<file path="src/rtl/mp_alu_seq_if.sv">
// Bundle between the control unit, the mp_alu_seq sequencer and the 8-bit ALU.
// The sequencer uses the slave modport; the control unit and ALU side use master.
interface mp_alu_seq_if #(
    parameter int NBYTES = 2
);
    localparam int W = 8 * NBYTES;

    logic         Start;
    logic [1:0]   Cmd;
    logic [W-1:0] OpA;
    logic [W-1:0] OpB;
    logic         Busy;
    logic         Done;
    logic [W-1:0] Result;
    logic         CarryOut;
    logic         Less;
    logic         Equal;
    logic [3:0]   Aluop;
    logic [7:0]   DatA;
    logic [7:0]   DatB;
    logic         CarryIn;
    logic         Z;
    logic         L;
    logic         F;
    logic [7:0]   Rslt;
    logic         SCo;
    logic         Zero;
    logic         LessThan;

    modport slave (
        input  Start, Cmd, OpA, OpB, Rslt, SCo, Zero, LessThan,
        output Busy, Done, Result, CarryOut, Less, Equal,
        output Aluop, DatA, DatB, CarryIn, Z, L, F
    );

    modport master (
        output Start, Cmd, OpA, OpB, Rslt, SCo, Zero, LessThan,
        input  Busy, Done, Result, CarryOut, Less, Equal,
        input  Aluop, DatA, DatB, CarryIn, Z, L, F
    );
endinterface

</file>
<file path="src/rtl/mp_alu_seq.sv">
// Multi-byte ADD / LSL1 / compare sequencer driving an 8-bit ALU one byte per cycle.
// Optional macro MP_SIGNED_CMP_EN turns Cmd=3 into a signed compare (SCMP).
module mp_alu_seq #(
    parameter int NBYTES = 2
) (
    input  logic         Clk,
    input  logic         Reset,
    mp_alu_seq_if.slave  bus
);
    localparam int W  = 8 * NBYTES;
    localparam int IW = (NBYTES > 1) ? $clog2(NBYTES) : 1;
    localparam logic [IW-1:0] LAST = IW'(NBYTES - 1);

    localparam logic [1:0] CMD_LSL1 = 2'd1;
    localparam logic [1:0] CMD_SCMP = 2'd3;

    localparam logic [3:0] OP_NOP  = 4'd0;
    localparam logic [3:0] OP_ADD  = 4'd1;
    localparam logic [3:0] OP_LSL  = 4'd4;
    localparam logic [3:0] OP_UCMP = 4'd7;
    localparam logic [3:0] OP_SCMP = 4'd8;
    localparam logic [3:0] OP_ADC  = 4'd11;

    typedef enum logic [1:0] {S_IDLE, S_RUN, S_DONE} state_t;

    state_t       r_state;
    state_t       w_next;
    logic [1:0]   r_cmd;
    logic [W-1:0] r_a;
    logic [W-1:0] r_b;
    logic [IW-1:0] r_idx;
    logic         r_carry;
    logic [W-1:0] r_result;
    logic         r_carry_out;
    logic         r_less;
    logic         r_equal;

    logic         w_is_cmp;
    logic         w_last;
    logic         w_accept;
    logic [7:0]   w_a_byte;
    logic [7:0]   w_b_byte;

    // Cmd codes 2 and 3 are both compares; bit 1 alone tells them apart from ADD/LSL1.
    assign w_is_cmp = r_cmd[1];
    assign w_last   = (r_idx == LAST);
    assign w_accept = (r_state == S_IDLE) && bus.Start;

    always_comb begin
        w_a_byte = 8'd0;
        w_b_byte = 8'd0;
        for (int i = 0; i < NBYTES; i++) begin
            if (int'(r_idx) == i) begin
                w_a_byte = r_a[8*i +: 8];
                w_b_byte = r_b[8*i +: 8];
            end
        end
    end

    always_ff @(posedge Clk) begin
        if (Reset) r_state <= S_IDLE;
        else       r_state <= w_next;
    end

    always_comb begin
        w_next      = r_state;
        bus.Busy    = 1'b0;
        bus.Done    = 1'b0;
        bus.Aluop   = OP_NOP;
        bus.DatA    = 8'd0;
        bus.DatB    = 8'd0;
        bus.CarryIn = 1'b0;
        case (r_state)
            S_IDLE: begin
                if (bus.Start) w_next = S_RUN;
            end
            S_RUN: begin
                bus.Busy = 1'b1;
                bus.DatA = w_a_byte;
                bus.DatB = w_b_byte;
                if (w_is_cmp) begin
                    bus.Aluop = OP_UCMP;
`ifdef MP_SIGNED_CMP_EN
                    if (r_cmd == CMD_SCMP && w_last) bus.Aluop = OP_SCMP;
`endif
                    // Compare walks MSB first and stops at the first differing byte.
                    if (!bus.Zero || r_idx == '0) w_next = S_DONE;
                end else begin
                    if (r_cmd == CMD_LSL1) begin
                        bus.Aluop   = OP_LSL;
                        bus.DatB    = 8'd1;
                        bus.CarryIn = r_carry;
                    end else if (r_idx == '0) begin
                        bus.Aluop   = OP_ADD;
                    end else begin
                        bus.Aluop   = OP_ADC;
                        bus.CarryIn = r_carry;
                    end
                    if (w_last) w_next = S_DONE;
                end
            end
            S_DONE: begin
                bus.Done = 1'b1;
                w_next   = S_IDLE;
            end
            default: w_next = S_IDLE;
        endcase
    end

    always_ff @(posedge Clk) begin
        if (w_accept) begin
            r_cmd <= bus.Cmd;
            r_a   <= bus.OpA;
            r_b   <= bus.OpB;
        end
    end

    always_ff @(posedge Clk) begin
        if (Reset) begin
            r_idx       <= '0;
            r_carry     <= 1'b0;
            r_result    <= '0;
            r_carry_out <= 1'b0;
            r_less      <= 1'b0;
            r_equal     <= 1'b0;
        end else if (w_accept) begin
            r_carry <= 1'b0;
            r_idx   <= bus.Cmd[1] ? LAST : '0;
        end else if (r_state == S_RUN) begin
            if (!w_is_cmp) begin
                for (int i = 0; i < NBYTES; i++) begin
                    if (int'(r_idx) == i) r_result[8*i +: 8] <= bus.Rslt;
                end
                r_carry <= bus.SCo;
                r_idx   <= r_idx + 1'b1;
                if (w_last) r_carry_out <= bus.SCo;
            end else if (!bus.Zero) begin
                r_less      <= bus.LessThan;
                r_equal     <= 1'b0;
                r_carry_out <= 1'b0;
            end else if (r_idx == '0) begin
                r_less      <= 1'b0;
                r_equal     <= 1'b1;
                r_carry_out <= 1'b0;
            end else begin
                r_idx <= r_idx - 1'b1;
            end
        end
    end

    assign bus.Result   = r_result;
    assign bus.CarryOut = r_carry_out;
    assign bus.Less     = r_less;
    assign bus.Equal    = r_equal;
    assign bus.Z        = 1'b0;
    assign bus.L        = 1'b0;
    assign bus.F        = 1'b0;
endmodule

</file>
<file path="src/flat_wrapper.sv">
// flat-port wrapper written by rule: the top's interface ports become plain ports
module mp_alu_seq_flat 
#(
    parameter int NBYTES = 2
)
  (Clk, Reset, bus_Start, bus_Cmd, bus_OpA, bus_OpB, bus_Rslt, bus_SCo, bus_Zero, bus_LessThan, bus_Busy, bus_Done, bus_Result, bus_CarryOut, bus_Less, bus_Equal, bus_Aluop, bus_DatA, bus_DatB, bus_CarryIn, bus_Z, bus_L, bus_F);
  mp_alu_seq_if #(.NBYTES(NBYTES)) bus_i ();
  input  logic Clk;
  input  logic Reset;
  input wire logic [$bits(bus_i.Start)-1:0] bus_Start;
  input wire logic [$bits(bus_i.Cmd)-1:0] bus_Cmd;
  input wire logic [$bits(bus_i.OpA)-1:0] bus_OpA;
  input wire logic [$bits(bus_i.OpB)-1:0] bus_OpB;
  input wire logic [$bits(bus_i.Rslt)-1:0] bus_Rslt;
  input wire logic [$bits(bus_i.SCo)-1:0] bus_SCo;
  input wire logic [$bits(bus_i.Zero)-1:0] bus_Zero;
  input wire logic [$bits(bus_i.LessThan)-1:0] bus_LessThan;
  output wire logic [$bits(bus_i.Busy)-1:0] bus_Busy;
  output wire logic [$bits(bus_i.Done)-1:0] bus_Done;
  output wire logic [$bits(bus_i.Result)-1:0] bus_Result;
  output wire logic [$bits(bus_i.CarryOut)-1:0] bus_CarryOut;
  output wire logic [$bits(bus_i.Less)-1:0] bus_Less;
  output wire logic [$bits(bus_i.Equal)-1:0] bus_Equal;
  output wire logic [$bits(bus_i.Aluop)-1:0] bus_Aluop;
  output wire logic [$bits(bus_i.DatA)-1:0] bus_DatA;
  output wire logic [$bits(bus_i.DatB)-1:0] bus_DatB;
  output wire logic [$bits(bus_i.CarryIn)-1:0] bus_CarryIn;
  output wire logic [$bits(bus_i.Z)-1:0] bus_Z;
  output wire logic [$bits(bus_i.L)-1:0] bus_L;
  output wire logic [$bits(bus_i.F)-1:0] bus_F;
  assign bus_i.Start = bus_Start;
  assign bus_i.Cmd = bus_Cmd;
  assign bus_i.OpA = bus_OpA;
  assign bus_i.OpB = bus_OpB;
  assign bus_i.Rslt = bus_Rslt;
  assign bus_i.SCo = bus_SCo;
  assign bus_i.Zero = bus_Zero;
  assign bus_i.LessThan = bus_LessThan;
  assign bus_Busy = bus_i.Busy;
  assign bus_Done = bus_i.Done;
  assign bus_Result = bus_i.Result;
  assign bus_CarryOut = bus_i.CarryOut;
  assign bus_Less = bus_i.Less;
  assign bus_Equal = bus_i.Equal;
  assign bus_Aluop = bus_i.Aluop;
  assign bus_DatA = bus_i.DatA;
  assign bus_DatB = bus_i.DatB;
  assign bus_CarryIn = bus_i.CarryIn;
  assign bus_Z = bus_i.Z;
  assign bus_L = bus_i.L;
  assign bus_F = bus_i.F;
  mp_alu_seq #(.NBYTES(NBYTES)) u_core (.Clk(Clk), .Reset(Reset), .bus(bus_i));
endmodule
</file>
<file path="config.mk">
export PLATFORM = asap7
export DESIGN_NAME = mp_alu_seq_flat
export DESIGN_NICKNAME = d
export VERILOG_FILES = /design/src/rtl/mp_alu_seq_if.sv /design/src/rtl/mp_alu_seq.sv /design/src/flat_wrapper.sv
export SDC_FILE = /design/constraint.sdc
export NUM_CORES = 1
export LEC_CHECK = 0
export BUFFER_PORTS_ARGS = -buffer_cell BUFx2_ASAP7_75t_R
export CAP_MARGIN = 20
export CELL_PAD_IN_SITES_DETAIL_PLACEMENT = 0
export CELL_PAD_IN_SITES_GLOBAL_PLACEMENT = 2
export CORE_MARGIN = 0.5
export CORE_UTILIZATION = 34
export CORNER = TC
export CTS_BUF_LIST = BUFx4_ASAP7_75t_R BUFx8_ASAP7_75t_R BUFx16f_ASAP7_75t_R
export CTS_CLUSTER_SIZE = 30
export DETAILED_ROUTE_END_ITERATION = 12
export PLACE_DENSITY_LB_ADDON = 0.1
export SLEW_MARGIN = 10
export SYNTH_ARGS = -nofsm -noshare
export SYNTH_HDL_FRONTEND = slang
export SYNTH_SLANG_ARGS = --single-unit
</file>
<file path="constraint.sdc">
# times in ps, capacitances in fF
create_clock -name Clk -period 550 [get_ports Clk]
set_input_delay 55 -clock Clk [delete_from_list [all_inputs] [get_ports Clk]]
set_output_delay 55 -clock Clk [all_outputs]
set_load 1 [all_outputs]
</file>
==> run metrics <==
outcome completed; hold violation count in the final report 0; fmax 2823 MHz; yosys warns 1; # H-tree levels 3; crit path max fanout 17; cell-by-cell trace of the critical path INVx2, NAND2x2, INVx2, OA21x2, OA211x2, BUFx2; Hold-fix buffers, CTS 0; antenna-violating nets left 0; GRT Total Usage 0.07113; WL final 701 µm; share of layout cells above drive strength 1 0.4734; Slew HR 0.4746; crit-path max cell delay ~68 ps; vias in the first global route 2494; Clock Skew between 2 and 3 ps; die area 129.1 µm²; CTS clk-pin slew, worst paths 18 ps; Clock Sinks between 50 and 60; final instance count without filler cells 452; Syn Inst Count 291; most common library cell in the layout ignoring fill and taps BUFx2; Synth top area share 0.4555; Synth-to-Final Area Change 23.85%; Most Frequent Cell on Critical Path INVx2; final setup fails 0; Post-Route Setup TNS 0 ps; WL M2 314 µm; Critical Path Source u_core.r_state[0]; Synth area leaders DFFHQNx1, OA211x2, AO21x1; measured slew at the worst slew-check pin approximately 170 ps; Yosys top cell by area DFFHQNx1; Hold WC Path Type primary input to flop; setup bufs post-CTS 0; placed cell count 438; clk root buf BUFx4; fin nets 421; period utilization 0.6440; worst skew pair latency between 50 and 60 ps; startpoint types flop; CP max-delay cell DFFHQNx1; Final min period 354.2 ps; # resized after CTS 0; critical path class flop to primary output; largest net degree at the start of global routing 50; Finished Cell Area 45.20 µm²; DR vias 2561; most frequent cells in the layout BUFx2, DFFHQNx1, INVx1; Initial Utilization 0.3449; Crit Reg-Reg Startpoint u_core.r_idx; drt wl/cell 1.551 µm; P per Cell Area between 7000 and 8000 nW/µm²; P_leak 40.10 nW; Max IR drop VDD 0.001998 V; routed wl M4 61 µm; # DRC 0; first-pass GRT wire length around 1100 µm; row cnt 38; GRT overflow 0; Max-Cap Viols 0; Synth Register Bits 57; Initial DRT Pass Iterations 3; FF+latch area around 17 µm²; hold depth 2; CTS tree done; # IOs 93; Final GP Congestion 0.5058; R2R Setup Slk 250 ps; Worst Reg-to-Reg Cells 5; DR WL M3 approximately 300 µm; dpl cell area approximately 44 µm²; CORE AREA between 100 and 150 µm²; worst flop-to-flop path endpoint u_core.r_idx; Yosys cell types 23; maximum clock path buffer count 2; # port buffers 89; Worst Path Arrival 299 ps; count of pins over their slew limit 0; DP Wirelength a little under 500 µm; Die H 11.36 µm; hold wc startpoint Reset; Ant. Diodes 0; RSZ-0062 raised after global routing no; vias per inst 5.666; fillers 627; Cell Area, Synth 36.49 µm²; sequential area share after synthesis 0.4555; Worst Path Buf+Inv 3; crit end category primary output; area occupied by multi-input gates 15.95 µm²; Avg Synthesized Cell Area 0.1254 µm²; drt initial violations 51; WHS 9.865 ps; CP delay by family, top compound AO/OA/AOI/OAI gates; number of buffers created by CTS 9; Die W 11.36 µm; Endpoint, Worst Hold u_core.r_state[0]; Critical Path RT 495 ps
## synthesized netlist by cell type
master     n
OR3x1      4
TIELOx1    1
NAND2x1   25
OA211x2   32
AND3x1     5
AOI211x1   2
NOR2x1    18
OR2x2      9
OR4x1      2
OA21x2     3
AO21x1    35
BUFx6f     2
DFFHQNx1  57
AND2x2    23
BUFx3      3
INVx2      5
AOI21x1    4
NAND2x2    1
AND4x1     1
INVx1     40
BUFx2     16
AO32x1     2
BUFx4f     1
## kinds of logic (layout without fill, tap and decap cells)
| logic type | count (synthesis) | count (layout) | share of synthesized area |
|---|---|---|---|
| buf+inv | 67 | 150 | 0.1063 |
| flops | 57 | 57 | 0.4555 |
| compound gates | 78 | 78 | 0.2233 |
| other cells | 1 | 3 | 0.001199 |
| simple gates | 88 | 88 | 0.2137 |
## worst reg2reg max path, stage delays in order (launching register included)
cell	delay, ps
DFFHQNx1	51
BUFx3	61
NAND2x1	28
OR3x1	81
AND2x2	50
AOI211x1	16
## how the worst max path moves through the flow
| stage | to | slack (ps) | cells after the start |
|---|---|---|---|
| after CTS | bus_DatB[6] | 190 | 6 |
| after floorplan | bus_DatB[1] | 305 | 6 |
| after global placement | u_core.r_idx | 249 | 5 |
| final | bus_DatB[5] | 196 | 6 |
| after detailed placement | u_core.r_idx | 248 | 5 |
| after global routing | bus_DatB[6] | 180 | 6 |
## sequential cells by signal, indices dropped and copies added, names as in the netlist
signal,flops
u_core.bus.CarryOut,1
u_core.r_cmd,2
u_core.r_b,16
u_core.bus.Less,1
u_core.r_carry,1
u_core.r_a,16
u_core.bus.Result,16
u_core.bus.Equal,1
u_core.r_idx,1
u_core.r_state,2
## per-stage QoR
stage               power (mW)  setup slack, ps    util
floorplan               0.2178            304.6       -
global placement        0.2331            248.8  0.4122
detailed placement      0.2333            247.7  0.4122
CTS                     0.3231            190.3  0.4271
global route            0.3320            179.9  0.4271
finish                  0.3199            195.8  0.4271
## power breakdown
part	leakage, nW	total, mW	switching [mW]	internal [mW]
Sequential	12.9	0.158	0.0105	0.147
Clock	1.91	0.0919	0.0410	0.0509
Combinational	25.3	0.0703	0.0335	0.0367
## per-layer routing
layer | GRT usage | vias up | share of wire
M1 | - | 1098 | -
M2 | 0.1647 | 1261 | 0.45
M3 | 0.1235 | 142 | 0.42
M4 | 0.03231 | 60 | 0.087
M5 | 0.03171 | 0 | 0.040
M6 | 0 | 0 | 0
M7 | 0 | - | 0
## cell type report
type | count | share of cell area
clock buffer | 14 | 0.03484
inverter | 45 | 0.04516
multi-input combinational | 166 | 0.3529
sequential | 57 | 0.3677
tap | 76 | 0.04903
tie | 3 | 0.002903
timing repair buffer | 91 | 0.1474
(Power assumes the default switching activity.)
